### src/rtl/mem_arb_rr.sv
// mem_arb_rr: one synchronous memory array shared by NUM_CH channels.
// A round-robin arbiter grants at most one channel per cycle. A granted
// write updates the array; a granted read returns data one cycle later,
// tagged through rvalid to the channel that issued it.
module mem_arb_rr #(
  parameter int ADDR_WIDTH = 5,
  parameter int DATA_WIDTH = 8,
  parameter int NUM_CH     = 2
) (
  input  logic                         clk,
  input  logic                         rst,
  input  logic [NUM_CH-1:0]            req,
  input  logic [NUM_CH-1:0]            we,
  input  logic [NUM_CH*ADDR_WIDTH-1:0] addr,
  input  logic [NUM_CH*DATA_WIDTH-1:0] wdata,
  output logic [NUM_CH-1:0]            gnt,
  output logic [NUM_CH-1:0]            rvalid,
  output logic [DATA_WIDTH-1:0]        rdata
);

  localparam int DEPTH = 2 ** ADDR_WIDTH;
  localparam int PTR_W = (NUM_CH > 1) ? $clog2(NUM_CH) : 1;
  localparam logic [PTR_W-1:0] LAST_CH = PTR_W'(NUM_CH - 1);

  logic [DATA_WIDTH-1:0] mem [DEPTH];

  logic [PTR_W-1:0]      ptr;
  logic [PTR_W-1:0]      gnt_idx;
  logic [PTR_W-1:0]      cand_idx;
  int unsigned           cand;
  logic                  gnt_any;

  logic [ADDR_WIDTH-1:0] addr_a  [NUM_CH];
  logic [DATA_WIDTH-1:0] wdata_a [NUM_CH];
  logic [ADDR_WIDTH-1:0] sel_addr;
  logic [DATA_WIDTH-1:0] sel_wdata;
  logic                  sel_we;

  // Split the flattened per-channel buses into arrays indexed by channel.
  for (genvar g = 0; g < NUM_CH; g++) begin : g_unpack
    assign addr_a[g]  = addr[g*ADDR_WIDTH +: ADDR_WIDTH];
    assign wdata_a[g] = wdata[g*DATA_WIDTH +: DATA_WIDTH];
  end

  // Round-robin search: first requester at or after ptr, wrapping; nothing during reset.
  always_comb begin
    gnt      = '0;
    gnt_idx  = '0;
    gnt_any  = 1'b0;
    cand     = 0;
    cand_idx = '0;
    if (!rst) begin
      for (int unsigned i = 0; i < NUM_CH; i++) begin
        cand     = (32'(ptr) + i) % NUM_CH;
        cand_idx = PTR_W'(cand);
        if (!gnt_any && req[cand_idx]) begin
          gnt_any       = 1'b1;
          gnt_idx       = cand_idx;
          gnt[cand_idx] = 1'b1;
        end
      end
    end
  end

  // Route the granted channel's command to the shared array.
  always_comb begin
    sel_we    = we[gnt_idx];
    sel_addr  = addr_a[gnt_idx];
    sel_wdata = wdata_a[gnt_idx];
  end

  // Priority pointer moves to the channel after the one just served.
  always_ff @(posedge clk) begin
    if (rst) begin
      ptr <= '0;
    end else if (gnt_any) begin
      ptr <= (gnt_idx == LAST_CH) ? '0 : gnt_idx + 1'b1;
    end
  end

  // Storage write port; contents are deliberately left untouched by reset.
  always_ff @(posedge clk) begin
    if (!rst && gnt_any && sel_we) begin
      mem[sel_addr] <= sel_wdata;
    end
  end

  // Registered read return: rdata holds between reads, rvalid pulses one cycle.
  always_ff @(posedge clk) begin
    if (rst) begin
      rvalid <= '0;
      rdata  <= '0;
    end else if (gnt_any && !sel_we) begin
      rvalid <= gnt;
      rdata  <= mem[sel_addr];
    end else begin
      rvalid <= '0;
    end
  end

endmodule

### config.mk
export PLATFORM = asap7
export DESIGN_NAME = mem_arb_rr
export DESIGN_NICKNAME = d
export VERILOG_FILES = /design/src/rtl/mem_arb_rr.sv
export SDC_FILE = /design/constraint.sdc
export NUM_CORES = 1
export LEC_CHECK = 0
export ABC_AREA = 1
export CORE_ASPECT_RATIO = 0.9
export CORE_MARGIN = 2.5
export CORE_UTILIZATION = 25
export CORNER = BC
export DETAILED_ROUTE_END_ITERATION = 7
export DONT_BUFFER_PORTS = 1
export GPL_TIMING_DRIVEN = 0
export PLACE_DENSITY_LB_ADDON = 0.1
export SKIP_CTS_REPAIR_TIMING = 1
export SKIP_LAST_GASP = 1
export SLEW_MARGIN = 25
export SYNTH_ARGS = -nofsm -noshare
export SYNTH_HDL_FRONTEND = slang
export SYNTH_SLANG_ARGS = --single-unit
export TNS_END_PERCENT = 20
### constraint.sdc
# times in ps, capacitances in fF
create_clock -name clk -period 415 [get_ports clk]
set_input_delay 83 -clock clk [delete_from_list [all_inputs] [get_ports clk]]
set_output_delay 83 -clock clk [all_outputs]
set_load 3 [all_outputs]
### asap7_excerpts/config.mk
# Some lines of asap7/config.mk
# The design's config.mk overrides what is set with ?=.
export DONT_USE_CELLS          = *x1p*_ASAP7* *xp*_ASAP7*
export DONT_USE_CELLS          += SDF* ICG*
export IO_PLACER_H             ?= M4
export IO_PLACER_V             ?= M5
export MIN_ROUTING_LAYER       ?= M2
export MIN_CLK_ROUTING_LAYER   ?= M4
export MAX_ROUTING_LAYER       ?= M7
### asap7_excerpts/tech.lef
# Some lines of asap7/lef/asap7_tech_1x_201209.lef
LAYER M2
  TYPE ROUTING ;
  DIRECTION HORIZONTAL ;
  WIDTH 0.018 ;
  PITCH 0.045 0.036 ;
END M2
LAYER M3
  TYPE ROUTING ;
  DIRECTION VERTICAL ;
  PITCH 0.036 ;
  WIDTH 0.018 ;
END M3
LAYER M4
  TYPE ROUTING ;
  DIRECTION HORIZONTAL ;
  PITCH 0.048 ;
  WIDTH 0.024 ;
END M4
LAYER M5
  TYPE ROUTING ;
  DIRECTION VERTICAL ;
  PITCH 0.048 ;
  WIDTH 0.024 ;
END M5
LAYER M6
  TYPE ROUTING ;
  DIRECTION HORIZONTAL ;
  PITCH 0.064 ;
  WIDTH 0.032 ;
END M6
LAYER M7
  TYPE ROUTING ;
  DIRECTION VERTICAL ;
  PITCH 0.064 ;
  WIDTH 0.032 ;
  TYPE ROUTING ;
  DIRECTION VERTICAL ;
END M7
# Some lines of asap7/lef/asap7sc7p5t_28_R_1x_220121a.lef
SITE asap7sc7p5t
  CLASS CORE ;
  SIZE 0.054 BY 0.270 ;
END asap7sc7p5t
### asap7_excerpts/setRC.tcl
# Some lines of asap7/setRC.tcl
# Resistance in kohm and capacitance in fF, per um of wire. Final timing uses extracted values instead.
set_layer_rc -layer M2 -resistance 4.62311E-02 -capacitance 1.84542E-01
set_layer_rc -layer M3 -resistance 3.63251E-02 -capacitance 1.53955E-01
set_layer_rc -layer M4 -resistance 2.03083E-02 -capacitance 1.89434E-01
set_layer_rc -layer M5 -resistance 1.93005E-02 -capacitance 1.71593E-01
set_layer_rc -layer M6 -resistance 1.18619E-02 -capacitance 1.76146E-01
set_layer_rc -layer M7 -resistance 1.25311E-02 -capacitance 1.47030E-01
set_wire_rc -signal -resistance 3.23151E-02 -capacitance 1.73323E-01
set_wire_rc -clock -resistance 5.13971E-02 -capacitance 1.44549E-01
### asap7_excerpts/cells.lib
/* Excerpt of the cell library that the flow read, with its values unchanged. Cells: for some kinds
   of gate, the type with the most instances after synthesis of the first run. It also covers part
   of the worst setup path after synthesis of the first run. Some of that path's arcs have their
   delay table, with only the index points near the path's slews and loads. Where several tables fit
   an arc's edges, the slowest sets its delay; tables that set no delay on this path are left out.
   The other tables are samples, cut to their first index points. All files have the units and
   conditions of the first. Other cells, attributes and tables are omitted. */
/* asap7/lib/NLDM/asap7sc7p5t_AO_RVT_FF_nldm_211120.lib.gz */
library (asap7sc7p5t_AO_RVT_FF_nldm_211120) {
  delay_model : table_lookup;
  capacitive_load_unit (1,ff);
  leakage_power_unit : "1pW";
  time_unit : "1ps";
  voltage_unit : "1V";
  nom_temperature : 0;
  nom_voltage : 0.77;
  operating_conditions (PVT_0P77V_0C) {
    process : 1;
    temperature : 0;
    voltage : 0.77;
  }
  cell (AO21x1_ASAP7_75t_R) {
    area : 0.08748;
    leakage_power () {
      value : 82.0151;
    }
    pin (Y) {
      direction : output;
      function : "(A1 * A2) + (B)";
    }
    pin (A1) {
      direction : input;
      capacitance : 0.620008;
      rise_capacitance : 0.620008;
      fall_capacitance : 0.611597;
    }
    pin (A2) {
      direction : input;
      capacitance : 0.634173;
      rise_capacitance : 0.634173;
      fall_capacitance : 0.634001;
    }
    pin (B) {
      direction : input;
      capacitance : 0.634463;
      rise_capacitance : 0.626818;
      fall_capacitance : 0.634463;
    }
  }
}
/* asap7/lib/NLDM/asap7sc7p5t_INVBUF_RVT_FF_nldm_220122.lib.gz */
library (asap7sc7p5t_INVBUF_RVT_FF_nldm_211120) {
  lu_table_template (delay_template_7x7_x1) {
    variable_1 : input_net_transition;
    variable_2 : total_output_net_capacitance;
  }
  cell (BUFx2_ASAP7_75t_R) {
    area : 0.0729;
    leakage_power () {
      value : 86.9786;
    }
    pin (Y) {
      direction : output;
      function : "A";
    }
    pin (A) {
      direction : input;
      capacitance : 0.577042;
      rise_capacitance : 0.577042;
      fall_capacitance : 0.576706;
    }
  }
  cell (BUFx6f_ASAP7_75t_R) {
    area : 0.1458;
    pin (Y) {
      direction : output;
      function : "A";
      timing () {
        related_pin : "A";
        timing_sense : positive_unate;
        timing_type : combinational;
        cell_fall (delay_template_7x7_x1) {
          index_1 ("5, 10, 20");
          index_2 ("5.76, 11.52, 23.04");
          values ( \
            "13.293, 16.0337, 20.8956", \
            "14.9841, 17.745, 22.5971", \
            "18.0847, 20.795, 25.6444" \
          );
        }
      }
    }
    pin (A) {
      direction : input;
      capacitance : 1.33316;
      rise_capacitance : 1.33316;
      fall_capacitance : 1.32962;
    }
  }
  cell (INVx3_ASAP7_75t_R) {
    area : 0.0729;
    pin (Y) {
      direction : output;
      function : "!A";
      timing () {
        related_pin : "A";
        timing_sense : negative_unate;
        timing_type : combinational;
        cell_fall (delay_template_7x7_x1) {
          index_1 ("40, 80");
          index_2 ("5.76, 11.52");
          values ( \
            "14.8628, 21.7159", \
            "18.9832, 28.1473" \
          );
        }
      }
    }
    pin (A) {
      direction : input;
      capacitance : 1.95945;
      rise_capacitance : 1.95867;
      fall_capacitance : 1.95945;
    }
  }
}
/* asap7/lib/NLDM/asap7sc7p5t_OA_RVT_FF_nldm_211120.lib.gz */
library (asap7sc7p5t_OA_RVT_FF_nldm_211120) {
  lu_table_template (delay_template_7x7_x1) {
    variable_1 : input_net_transition;
    variable_2 : total_output_net_capacitance;
  }
  cell (OAI21x1_ASAP7_75t_R) {
    area : 0.11664;
    leakage_power () {
      value : 91.5746;
    }
    pin (Y) {
      direction : output;
      function : "(!A1 * !A2) + (!B)";
      timing () {
        related_pin : "B";
        timing_sense : negative_unate;
        timing_type : combinational;
        when : "(!A1 * A2)";
        cell_rise (delay_template_7x7_x1) {
          index_1 ("10, 20");
          index_2 ("0.72, 1.44");
          values ( \
            "5.77036, 7.0775", \
            "7.50921, 9.28714" \
          );
        }
      }
    }
    pin (A1) {
      direction : input;
      capacitance : 1.23921;
      rise_capacitance : 1.23921;
      fall_capacitance : 1.22492;
    }
    pin (A2) {
      direction : input;
      capacitance : 1.07892;
      rise_capacitance : 1.07761;
      fall_capacitance : 1.07892;
    }
    pin (B) {
      direction : input;
      capacitance : 1.37889;
      rise_capacitance : 1.37827;
      fall_capacitance : 1.37889;
    }
  }
}
/* asap7/lib/NLDM/asap7sc7p5t_SIMPLE_RVT_FF_nldm_211120.lib.gz */
library (asap7sc7p5t_SIMPLE_RVT_FF_nldm_250407) {
  lu_table_template (delay_template_7x7) {
    variable_1 : input_net_transition;
    variable_2 : total_output_net_capacitance;
  }
  cell (NAND2x1_ASAP7_75t_R) {
    area : 0.08748;
    cell_leakage_power : 73.0228;
    leakage_power () {
      value : 73.0228;
    }
    pin (Y) {
      direction : output;
      function : "(!A) + (!B)";
    }
    pin (A) {
      direction : input;
      capacitance : 1.07898;
      rise_capacitance : 1.07898;
      fall_capacitance : 1.04531;
    }
    pin (B) {
      direction : input;
      capacitance : 1.08055;
      rise_capacitance : 1.07894;
      fall_capacitance : 1.08055;
    }
  }
  cell (NAND2x2_ASAP7_75t_R) {
    area : 0.1458;
    pin (Y) {
      direction : output;
      function : "(!A) + (!B)";
      timing () {
        related_pin : "A";
        timing_sense : negative_unate;
        timing_type : combinational;
        cell_rise (delay_template_7x7) {
          index_1 ("10, 20, 40, 80");
          index_2 ("5.76, 11.52, 23.04");
          values ( \
            "15.3199, 23.0438, 38.3531", \
            "18.7669, 26.515, 41.8539", \
            "24.8643, 33.517, 48.88", \
            "33.5988, 44.9362, 62.9085" \
          );
        }
      }
      timing () {
        related_pin : "B";
        timing_sense : negative_unate;
        timing_type : combinational;
        cell_fall (delay_template_7x7) {
          index_1 ("10, 20, 40");
          index_2 ("1.44, 2.88, 5.76, 11.52, 23.04");
          values ( \
            "6.33679, 8.18775, 11.2237, 17.1119, 28.8092", \
            "7.66387, 10.1078, 13.9841, 20.1783, 31.9038", \
            "9.16517, 12.4305, 17.5801, 25.558, 38.0818" \
          );
        }
      }
    }
    pin (A) {
      direction : input;
      capacitance : 2.09909;
      rise_capacitance : 2.09909;
      fall_capacitance : 2.03619;
    }
    pin (B) {
      direction : input;
      capacitance : 2.22176;
      rise_capacitance : 2.21795;
      fall_capacitance : 2.22176;
    }
  }
  cell (NOR2x2_ASAP7_75t_R) {
    area : 0.1458;
    pin (Y) {
      direction : output;
      function : "(!A * !B)";
      timing () {
        related_pin : "A";
        timing_sense : negative_unate;
        timing_type : combinational;
        cell_rise (delay_template_7x7) {
          index_1 ("10, 20");
          index_2 ("2.88, 5.76, 11.52");
          values ( \
            "10.0268, 13.8147, 21.2859", \
            "11.9701, 16.1739, 23.7155" \
          );
        }
      }
    }
    pin (A) {
      direction : input;
      capacitance : 2.10831;
      rise_capacitance : 2.03878;
      fall_capacitance : 2.10831;
    }
    pin (B) {
      direction : input;
      capacitance : 2.22658;
      rise_capacitance : 2.22658;
      fall_capacitance : 2.22236;
    }
  }
}
/* asap7/lib/NLDM/asap7sc7p5t_SEQ_RVT_FF_nldm_220123.lib */
library (asap7sc7p5t_SEQ_RVT_FF_nldm_220123) {
  power_lut_template (passive_power_template_7x1) {
    variable_1 : input_transition_time;
  }
  cell (DFFHQNx1_ASAP7_75t_R) {
    area : 0.2916;
    leakage_power () {
      value : 150.698;
    }
    pin (QN) {
      direction : output;
      function : "IQN";
    }
    pin (CLK) {
      direction : input;
      capacitance : 0.52201;
      rise_capacitance : 0.517449;
      fall_capacitance : 0.52201;
      internal_power () {
        when : "(!D * !QN)";
        fall_power (passive_power_template_7x1) {
          index_1 ("5, 10, 20");
          values ( \
            "0.729938, 0.724046, 0.718802" \
          );
        }
      }
    }
    pin (D) {
      direction : input;
      capacitance : 0.62135;
      rise_capacitance : 0.62135;
      fall_capacitance : 0.619256;
    }
    ff (IQN,IQNN) {
      clocked_on : "CLK";
      next_state : "!D";
    }
  }
}
### The excerpt's cells in the synthesized netlist of the first run

Cells by type:

| cell type | number | total area (µm²) |
|---|---|---|
| OAI21x1 | 352 | 41.057 |
| DFFHQNx1 | 267 | 77.857 |
| AO21x1 | 226 | 19.770 |
| NAND2x1 | 191 | 16.709 |
| BUFx2 | 111 | 8.092 |
| NAND2x2 | 37 | 5.395 |
| BUFx6f | 14 | 2.041 |
| INVx3 | 6 | 0.437 |
| NOR2x2 | 3 | 0.437 |
| types not in the excerpt (15) | 436 | 41.101 |
| total | 1,643 | 212.897 |

### Cell delays on the worst setup path before layout of the first run

No wires, ideal clock.

| start of the path | value |
|---|---|
| path kind | input to register |
| arrival at the input port | 83.0 ps |

Arcs:

| cell type | timing arc | edges | input slew (ps) | fanout | load (fF) | arc delay (ps) | output arrival (ps) |
|---|---|---|---|---|---|---|---|
| BUFx6f | A -> Y | fall -> fall | 0.0 | 10 | 7.87 | 12.6 | 95.6 |
| NOR2x2 | A -> Y | fall -> rise | 10.0 | 8 | 9.71 | 18.9 | 114.5 |
| NAND2x2 | B -> Y | rise -> fall | 32.0 | 8 | 10.22 | 21.8 | 136.3 |
| OAI21x1 | A2 -> Y | fall -> rise | 30.6 | 5 | 9.33 | 35.7 | 172.0 |
| INVx3 | A -> Y | rise -> fall | 60.4 | 4 | 7.20 | 19.0 | 191.0 |
| NAND2x2 | A -> Y | fall -> rise | 24.3 | 9 | 12.53 | 29.4 | 220.4 |
| INVx4 | A -> Y | rise -> fall | 44.5 | 5 | 6.56 | 13.9 | 234.3 |
| BUFx6f | A -> Y | fall -> fall | 17.6 | 10 | 9.14 | 18.9 | 253.2 |
| NAND2x2 | A -> Y | fall -> rise | 11.4 | 9 | 10.84 | 22.6 | 275.8 |
| NAND2x2 | B -> Y | rise -> fall | 37.8 | 1 | 1.38 | 8.9 | 284.7 |
| OAI21x1 | B -> Y | fall -> rise | 12.0 | 1 | 0.62 | 5.9 | 290.6 |

| end of the path | value |
|---|---|
| data arrival time | 290.6 ps |
| required time | 400.8 ps |
| slack | 110.2 ps |

==> impl_metrics.tcl, run 1 <==
set metrics [dict create \
    fin_nets 1694 \
    fin_setup_tns_ps 0 \
    port_buffers 0 \
    syn_area_um2 212.9 \
    grt_remaining_overflow 0 \
    status "complete, no violations" \
    cap_violations 0 \
    fmax_mhz 3217 \
    synth_cells 1643 \
    rsz0062_at_grt "false" \
    start_kind "register" \
    seq_area_frac_synth_pct 36.57 \
    final_cell_mix "OAI21x1, DFFHQNx1, AO21x1" \
    power_density_mw_per_mm2 15550 \
    worstPathArrival_ps 369 \
    grt_pass1_wl_mm 9.499 \
    period_needed_ps 310.8 \
    avgSynthCellArea_um2 0.1296 \
    rows 101 \
    vias 15040 \
    grt_pass1_vias 13180 \
    ys_ff_latch 267 \
    drcViolationCount 0 \
    synthToLayoutAreaGrowth_pct 6.705 \
    cts_htree_levels 1 \
    rr_worst_depth 12 \
    cp-end-kind "register" \
    r2r-end "rdata[4]" \
    r2r_slack_ps 104 \
    holdWs_ps 11.57 \
    ys_types 24 \
    cts_tree "done" \
    skew_ps 6.346 \
    routed_wl_mm 6.923 \
    cts_buffers 17 \
    yosys_warnings 1 \
    die_area_mm2 0.001169 \
    first_pass_iters 3 \
    cts_sinks 267 \
    die_x_um 35.76 \
    hold_viol_final 0 \
    final_core_util_pct 27.16 \
    critical-path-top-delay-family "buffers and inverters" \
    wire_per_inst_um 3.598 \
    cp_slowest_cell "DFFHQNx1" \
    root_buffer "BUFx8" \
    drt_iter0_drc 186 \
    slew_headroom_pct 73.84 \
    routed_via_density 7.814 \
    hp-start "we[1]" \
    setup_viol 0 \
    grt_use_total_pct 6.915 \
    antenna_cells 0 \
    clk_path_buf_depth 3 \
    whs_endpoint "rvalid[1]" \
    grt_start_max_net_pins 23 \
    crit_buf_inv 3 \
    required_ps 473 \
    ioPinCount 44 \
    hp-class "in2reg" \
    post-route-period-util_pct 74.90 \
    n_fill_cell 3803 \
    dp_hpwl_mm 5.143 \
    setup.worst_path.class "reg2reg" \
    rr_startpoint "ptr" \
    whs_path_depth 1 \
    tightest_slew_ps 83.73 \
    leakagePower_uw 0.1273 \
    drive_gt1_share_pct 14.72 \
    cp_slowest_stage_delay_ps 45 \
    die_h_um 32.68 \
    initial_core_util_pct 25.45 \
    ant_nets 0 \
    crit_chain "NAND2x2, INVx1, OAI21x1, NAND2x1, BUFx2, BUFx2, NOR2x1, OA21x2, OAI21x1, NAND2x1, NOR2x1, AOI21x1" \
    gp_congestion 0.5735 \
    critPathMaxFanout 10 \
    syn_nets 1675 \
    final_common_cell "OAI21x1" \
    ir_drop_uv 5159 \
    clk_latency_ps 69 \
    final-max-slew-violation-count 0 \
    path_clk_slew_ps 14 \
    core_um2 836.4 \
]
-- how the worst max path moves through the flow --
stage / start / endpoint / cells past startpoint
6_report: ptr / rdata[4] / 12
5_1_grt: ptr / rdata[1] / 12
3_3_place_gp: rst / rdata[1] / 14
4_1_cts: ptr / gnt[0] / 4
2_1_floorplan: rst / mem[17][7] / 11
3_5_place_dp: rst / rdata[1] / 14
-- worst register-to-register path, stage delays in order (launching register included) --
cell and delay [ps]:
DFFHQNx1 45, NAND2x2 27, INVx1 31, OAI21x1 18
NAND2x1 16, BUFx2 32, BUFx2 42, NOR2x1 20
OA21x2 19, OAI21x1 8, NAND2x1 13, NOR2x1 18
AOI21x1 13
-- power breakdown --
group	total [uW]	leakage, uW	switching [uW]	internal (uW)
clock network	831	0.00676	382	450
logic	1070	0.0811	629	437
registers	1630	0.0394	182	1450
total	3530	0.127	1190	2340
-- cell families after synthesis --
| family | Yosys count | share of synthesized area, % |
|---|---|---|
| AOI/OAI and AO/OA | 796 | 40.34 |
| buffers and inverters | 250 | 7.711 |
| DFF | 267 | 36.57 |
| and+or+nand+nor | 330 | 15.38 |
-- cells in the mapped netlist (all sizes together) --
cell,instances,share of area [%]
AND3,5,0.42
INV,114,2.5
AOI21,192,11
AND2,3,0.15
NOR3,8,0.60
DFFHQN,267,37
NAND3,6,0.45
OAI21,352,19
BUF,136,5.3
AO21,227,9.3
NAND2,228,10
OA21,25,1.2
NOR2,80,3.4
-- registers in the layout (all words and copies together) (netlist names) --
signal,cells
mem,256
ptr,1
rdata,8
rvalid,2
-- per-stage QoR --
step                      setup slack [ps]  total power, uW  instance area, um^2  std cells
after global routing                 85.98             3643                227.2       1924
final                                104.2             3533                227.2       1924
after global placement               60.66             2732                220.3       1896
after floorplan                      110.2             2595                212.9       1643
after CTS                            104.1             3556                227.2       1924
after detailed placement             61.26             2739                220.3       1896
-- routing by layer --
metal	global-route usage, %	up-vias	wire (um)
M7	0	-	0
M6	0	0	0
M5	1.162	0	175
M4	1.115	77	306
M3	13.40	585	3180
M2	17.85	8834	3260
M1	-	5539	-
-- final cells by class --
cell class | instances | area (um^2) | area share (%)
plain buffers | 136 | 11.18 | 4.923
clock buffers | 23 | 6.503 | 2.862
clock inverters | 5 | 0.3937 | 0.1733
inverters | 114 | 5.234 | 2.304
multi-input cells | 1126 | 118.6 | 52.22
flip-flops and latches | 267 | 77.86 | 34.27
well taps | 253 | 7.377 | 3.248
No activity file was read; power rests on OpenSTA's default activity.
==> run 2: changes to the inputs <==
--- a/config.mk
+++ b/config.mk
@@ -5,7 +5,7 @@
 export SDC_FILE = /design/constraint.sdc
 export NUM_CORES = 1
 export LEC_CHECK = 0
-export ABC_AREA = 1
+export ABC_AREA = 0
 export CORE_ASPECT_RATIO = 0.9
 export CORE_MARGIN = 2.5
 export CORE_UTILIZATION = 25
==> constraint.sdc (replaced) <==
# times in ps, capacitances in fF
create_clock -name clk -period 280 [get_ports clk]
set_input_delay 56 -clock clk [delete_from_list [all_inputs] [get_ports clk]]
set_output_delay 56 -clock clk [all_outputs]
set_load 3 [all_outputs]
==> run 2 against run 1 <==
Largest power group unchanged. Largest cell class unchanged. Area after synthesis is 10% lower. Non-clock buffer count is 30 higher. Routed wire length is 5.7% higher. Final cell count is 9.7% lower. Sequential share of layout area is 2.4 points higher. Flip-flop and latch count stayed put. Highest routed layer unchanged. The run now ends with negative setup slack unresolved. Critical path depth is 2 lower. Maximum frequency is 6.9% higher.
==> impl_metrics.tcl, run 2 <==
set metrics [dict create \
    rsz0062_at_grt "true" \
    reg.largest.list "mem x256, rdata x8, rvalid x2" \
    power_switching_uw 1220 \
    required_ps 347 \
    syn_nets 1450 \
    ys_top_cells_by_count "OA21x2, NAND2x1, DFFHQNx1" \
    die_area_mm2 0.001066 \
    drcViolationCount 0 \
    clk_latency_ps 70 \
    final_cell_mix "OA21x2, DFFHQNx1, NAND2x1" \
    fmax_mhz 3441 \
    status "finished with violations" \
    drive_gt1_share_pct 41.48 \
    yosys-top-cells-area "DFFHQNx1, OA21x2, NAND2x1" \
    grt_use_total_pct 7.882 \
    gp_congestion 0.5912 \
    synthToLayoutAreaGrowth_pct 11.07 \
    async_flop_share_pct 0 \
    vias 14650 \
    routed_wl_mm 7.321 \
    yosys_warnings 1 \
    setup.worst_path.class "reg2reg" \
    port_buffers 0 \
    period_needed_ps 290.6 \
    core_um2 753.0 \
    routed_via_density 8.428 \
    cp-end-kind "register" \
    final_common_cell "OA21x2" \
    ir_drop_uv 7216 \
    synthFlopType "DFFHQNx1" \
    layout.cells.non_filler 1738 \
    ant_nets 0 \
    fin_nets 1519 \
    rows 96 \
    top_register "mem" \
    final_core_util_pct 28.18 \
    grt_remaining_overflow 0 \
    post-route-period-util_pct 103.8 \
    yosys.area.top_type "DFFHQNx1" \
    cts_htree_levels 1 \
    seq_area_frac_synth_pct 40.75 \
    grt_start_max_net_pins 25 \
    fin_setup_tns_ps -130.8 \
    fin_ws_ps -10.64 \
    ioPinCount 44 \
    switching_share_pct 28.63 \
    hold_viol_final 0 \
    cp_slowest_cell "DFFHQNx2" \
    wire_per_inst_um 4.212 \
    timing.critical_path.mode_cell "BUFx6f" \
    antenna_cells 0 \
    synth_cells 1418 \
    cts_sinks 267 \
    die_x_um 34.14 \
    internal-power_uw 3041 \
    ys_ff_latch 267 \
    cts_tree "done" \
    hp-class "in2reg" \
    ys_types 40 \
    critical-path-top-delay-family "simple AND/OR/NAND/NOR gates" \
    post-place-ws_ps -35.31 \
    dp_cells 1659 \
    skew_ps 7.768 \
    crit_buf_inv 3 \
    drt_iter0_drc 290 \
    yosysMostFrequentCell "OA21x2" \
    cap_violations 0 \
    clkPwrFrac_pct 29.4 \
    initial_core_util_pct 25.37 \
    start_kind "register" \
    leakagePower_uw 0.1479 \
    final-max-slew-violation-count 0 \
    crit_chain "AND2x4, OR4x1, BUFx6f, NAND2x2, BUFx6f, BUFx6f, AOI211x1, OA21x2, OR4x1, OA211x2" \
    cp_slowest_stage_delay_ps 52 \
    avgSynthCellArea_um2 0.1347 \
    tightest_slew_ps 84.92 \
    syn_area_um2 191.0 \
    setup_viol 25 \
    slew_headroom_pct 73.46 \
    grt_pass1_vias 11880 \
    power_frac_seq_pct 47.3 \
    path_clk_slew_ps 14 \
    power_density_mw_per_mm2 20080 \
    die_h_um 31.22 \
    violations "negative setup slack" \
    largest_reg_flops 256 \
    dp_hpwl_mm 5.172 \
    clk_path_buf_depth 3 \
    place_area_um2 198.1 \
    cts_buffers 17 \
    synth_top_area_share_pct 40.75 \
    grt_pass1_wl_mm 9.572 \
    final_cell_area_um2 212.2 \
    first_pass_iters 4 \
    critPathMaxFanout 10 \
    worstPathArrival_ps 358 \
    root_buffer "BUFx8" \
    pwr-share-comb_pct 23.2 \
]
==> run 2: cell count changes in the layout (fill, tap and decap cells not counted), moves of 46 or more <==
| cell | change |
|---|---|
| OAI21x1 | -342 |
| OA21x2 | +257 |
| AOI21x1 | -177 |
| AO21x1 | -147 |
| AND3x1 | +106 |
| NOR2x1 | -76 |
| BUFx3 | +74 |
| INVx1 | -73 |
| NAND2x1 | +72 |
| BUFx2 | -67 |
| AND2x2 | +46 |
==> run 2: final timing paths <==
check | end | from | slack (ps) | cells past startpoint
max | rdata[7] | ptr | -11 | 10
min | rvalid[1] | we[1] | 3 | 2
max reg2reg | rdata[7] | ptr | -11 | 10
min reg2reg | mem[12][3] | mem[12][3] | 44 | 2
==> run 2: cell families after synthesis <==
| kind of cell | after synthesis | share of synthesized area (%) |
|---|---|---|
| AO/OA/AOI/OAI | 465 | 27.23 |
| flip-flops | 267 | 40.75 |
| buffers and inverters | 152 | 6.044 |
| AND/OR/NAND/NOR | 534 | 25.97 |
==> run 2: worst register-to-register path, stage by stage, from the launching register on <==
cell and delay [ps]:
DFFHQNx2 52, AND2x4 21, OR4x1 30, BUFx6f 19, NAND2x2 18, BUFx6f 22, BUFx6f 27, AOI211x1 21
OA21x2 20, OR4x1 33, OA211x2 27
==> run 2: power groups by stage <==
stage / clock network [uW] / logic, uW / registers [uW]
final: 1250 / 989 / 2020
after CTS: 1270 / 956 / 2020
after detailed placement: 0 / 952 / 2070
after global routing: 1310 / 1030 / 2030
after global placement: 0 / 951 / 2070
after floorplan: 0 / 809 / 2040
==> run 2: routing by layer <==
metal / up-vias / routed length, um / track usage [%]
M4: 62 / 580 / 2.365
M5: 0 / 103 / 0.7948
M7: - / 0 / 0
M2: 8746 / 3381 / 20.29
M1: 5069 / - / -
M6: 0 / 0 / 0
M3: 771 / 3256 / 14.85
==> run 2: layout make-up <==
cell class | instances | area, um^2
inverters | 35 | 1.575
flip-flops and latches | 267 | 77.87
plain buffers | 117 | 11.75
repair buffers | 49 | 4.549
clock inverters | 5 | 0.8311
well taps | 241 | 7.028
fillers | 3495 | 540.8
clock buffers | 24 | 6.415
multi-input cells | 1000 | 102.2
==> run 2: per-stage QoR <==
stage | hold WS (ps) | power [uW]
2_1_floorplan | 40.50 | 2849
3_3_place_gp | 44.05 | 3019
3_5_place_dp | 44.07 | 3018
4_1_cts | -8.584 | 4240
5_1_grt | 2.020 | 4361
6_report | 3.176 | 4261
==> run 3: changes to the inputs <==
--- a/config.mk
+++ b/config.mk
@@ -12,7 +12,7 @@
 export CORNER = BC
 export DETAILED_ROUTE_END_ITERATION = 7
 export DONT_BUFFER_PORTS = 1
-export GPL_TIMING_DRIVEN = 0
+export GPL_TIMING_DRIVEN = 1
 export PLACE_DENSITY_LB_ADDON = 0.1
 export SKIP_CTS_REPAIR_TIMING = 1
 export SKIP_LAST_GASP = 1
==> run 3 against run 2 <==
The run now ends clean. Clock skew shrank 0.20 ps. Global-route usage shrank 1.3 points. Sequential power is essentially flat. Flip-flop and latch count is the same. Setup slack gained 11 ps. Total power shrank 1.7%. Combinational power shrank 2.9%. Maximum frequency grew 4.0%. Final cell count shrank 2.7%. Critical endpoint is now rdata[5]. Largest cell class unchanged. Largest power group unchanged.
==> impl_metrics.tcl, run 3 (synthesis gave the netlist of run 2 again) <==
set metrics [dict create \
    skew_ps 7.571 \
    die_area_mm2 0.001066 \
    cp_slowest_stage_delay_ps 50 \
    hold_viol_final 0 \
    cts_htree_levels 1 \
    clk_path_buf_depth 3 \
    cts_sinks 267 \
    grt_remaining_overflow 0 \
    cts_buffers 17 \
    routed_via_density 7.991 \
    top_register "mem" \
    timing.critical_path.mode_cell "BUFx6f" \
    drive_gt1_share_pct 39.17 \
    path_clk_slew_ps 14 \
    period_needed_ps 279.6 \
    die_h_um 31.22 \
    worstPathArrival_ps 332 \
    fin_setup_tns_ps 0 \
    first_pass_iters 4 \
    rsz0062_at_grt "true" \
    antenna_cells 0 \
    grt_pass1_vias 11370 \
    fin_nets 1473 \
    root_buffer "BUFx8" \
    tightest_slew_ps 84.00 \
    die_x_um 34.14 \
    port_buffers 0 \
    fmax_mhz 3577 \
    ant_nets 0 \
    start_kind "register" \
    initial_core_util_pct 25.37 \
    final-max-slew-violation-count 0 \
    dp_hpwl_mm 4.266 \
    final_cell_mix "OA21x2, NAND2x1, DFFHQNx1" \
    setup.worst_path.class "reg2reg" \
    cp-end-kind "register" \
    clk_latency_ps 70 \
    crit_buf_inv 2 \
    final_cell_area_um2 209.4 \
    setup_viol 0 \
    grt_use_total_pct 6.532 \
    rows 96 \
    ir_drop_uv 5949 \
    grt_pass1_wl_mm 8.286 \
    critical-path-top-delay-family "simple AND/OR/NAND/NOR gates" \
    wire_per_inst_um 3.546 \
    slew_headroom_pct 73.75 \
    final_common_cell "OA21x2" \
    ioPinCount 44 \
    grt_start_max_net_pins 33 \
    routed_wl_mm 5.997 \
    drcViolationCount 0 \
    status "complete, no violations" \
    required_ps 333 \
    crit_chain "AND2x4, OR4x2, BUFx6f, BUFx6f, AND3x1, AO21x1, OR3x1, AND5x1, AOI221x1" \
    vias 13510 \
    largest_reg_flops 256 \
    power_density_mw_per_mm2 20010 \
    reg.largest.list "mem x256, rdata x8, rvalid x2" \
    critPathMaxFanout 23 \
    gp_congestion 0.5688 \
    cp_slowest_cell "DFFHQNx2" \
    core_um2 753.0 \
    leakagePower_uw 0.1443 \
    synthToLayoutAreaGrowth_pct 9.631 \
    cts_tree "done" \
    cap_violations 0 \
    place_area_um2 201.5 \
    hp-class "in2reg" \
    post-route-period-util_pct 99.84 \
    drt_iter0_drc 272 \
]
run 3: cell types whose count changed in the layout (fill, tap and decap cells not counted), moves of 3 or more:
cell     before  now
BUFx12f       4    1
BUFx2        44    3
BUFx3        82   63
BUFx4f       17    3
BUFx6f       20   55
NAND2x1     263  268
NAND2x2      34   29
run 3: path summary, 6_finish.rpt:
path	to	from	depth (start not counted)	slack (ps)
min reg2reg	mem[12][5]	mem[12][5]	2	45
max reg2reg	rdata[5]	ptr	9	0.4
min	rvalid[1]	we[1]	2	4
max	rdata[5]	ptr	9	0.4
run 3: per-layer routing:
layer	GRT usage (%)	routed length (um)	vias to the layer above
M7	0	0	-
M6	0	2	0
M5	0.9776	132	2
M4	1.763	376	65
M3	12.14	2649	551
M2	16.91	2836	7919
M1	-	-	4975
run 3: area by class of cell:
| type | count | area, um^2 |
|---|---|---|
| clock buffers | 25 | 6.576 |
| multi-input cells | 999 | 101.7 |
| clock inverters | 3 | 0.7144 |
| flip-flops and latches | 267 | 77.87 |
| inverters | 35 | 1.575 |
| fillers | 3280 | 543.6 |
| well taps | 241 | 7.028 |
| repair buffers | 121 | 13.94 |
run 3: power by group:
group	switching (uW)	internal, uW	leakage (uW)
clock network	558	663	0.00671
logic	421	539	0.102
registers	165	1840	0.0356
total	1140	3050	0.144
run 3: metrics by stage:
step | hold slack, ps | instances | utilization (%) | total power (uW) | worst slack, ps
global route | 0.9641 | 1691 | 27.81 | 4313 | -3.769
detailed placement | 43.98 | 1659 | 26.76 | 3015 | 4.211
floorplan | 40.50 | 1418 | - | 2849 | 6.976
global placement | 44.07 | 1659 | 26.76 | 3018 | 3.367
CTS | -15.63 | 1687 | 27.73 | 4216 | -0.5806
finish | 3.932 | 1691 | 27.81 | 4190 | 0.4367
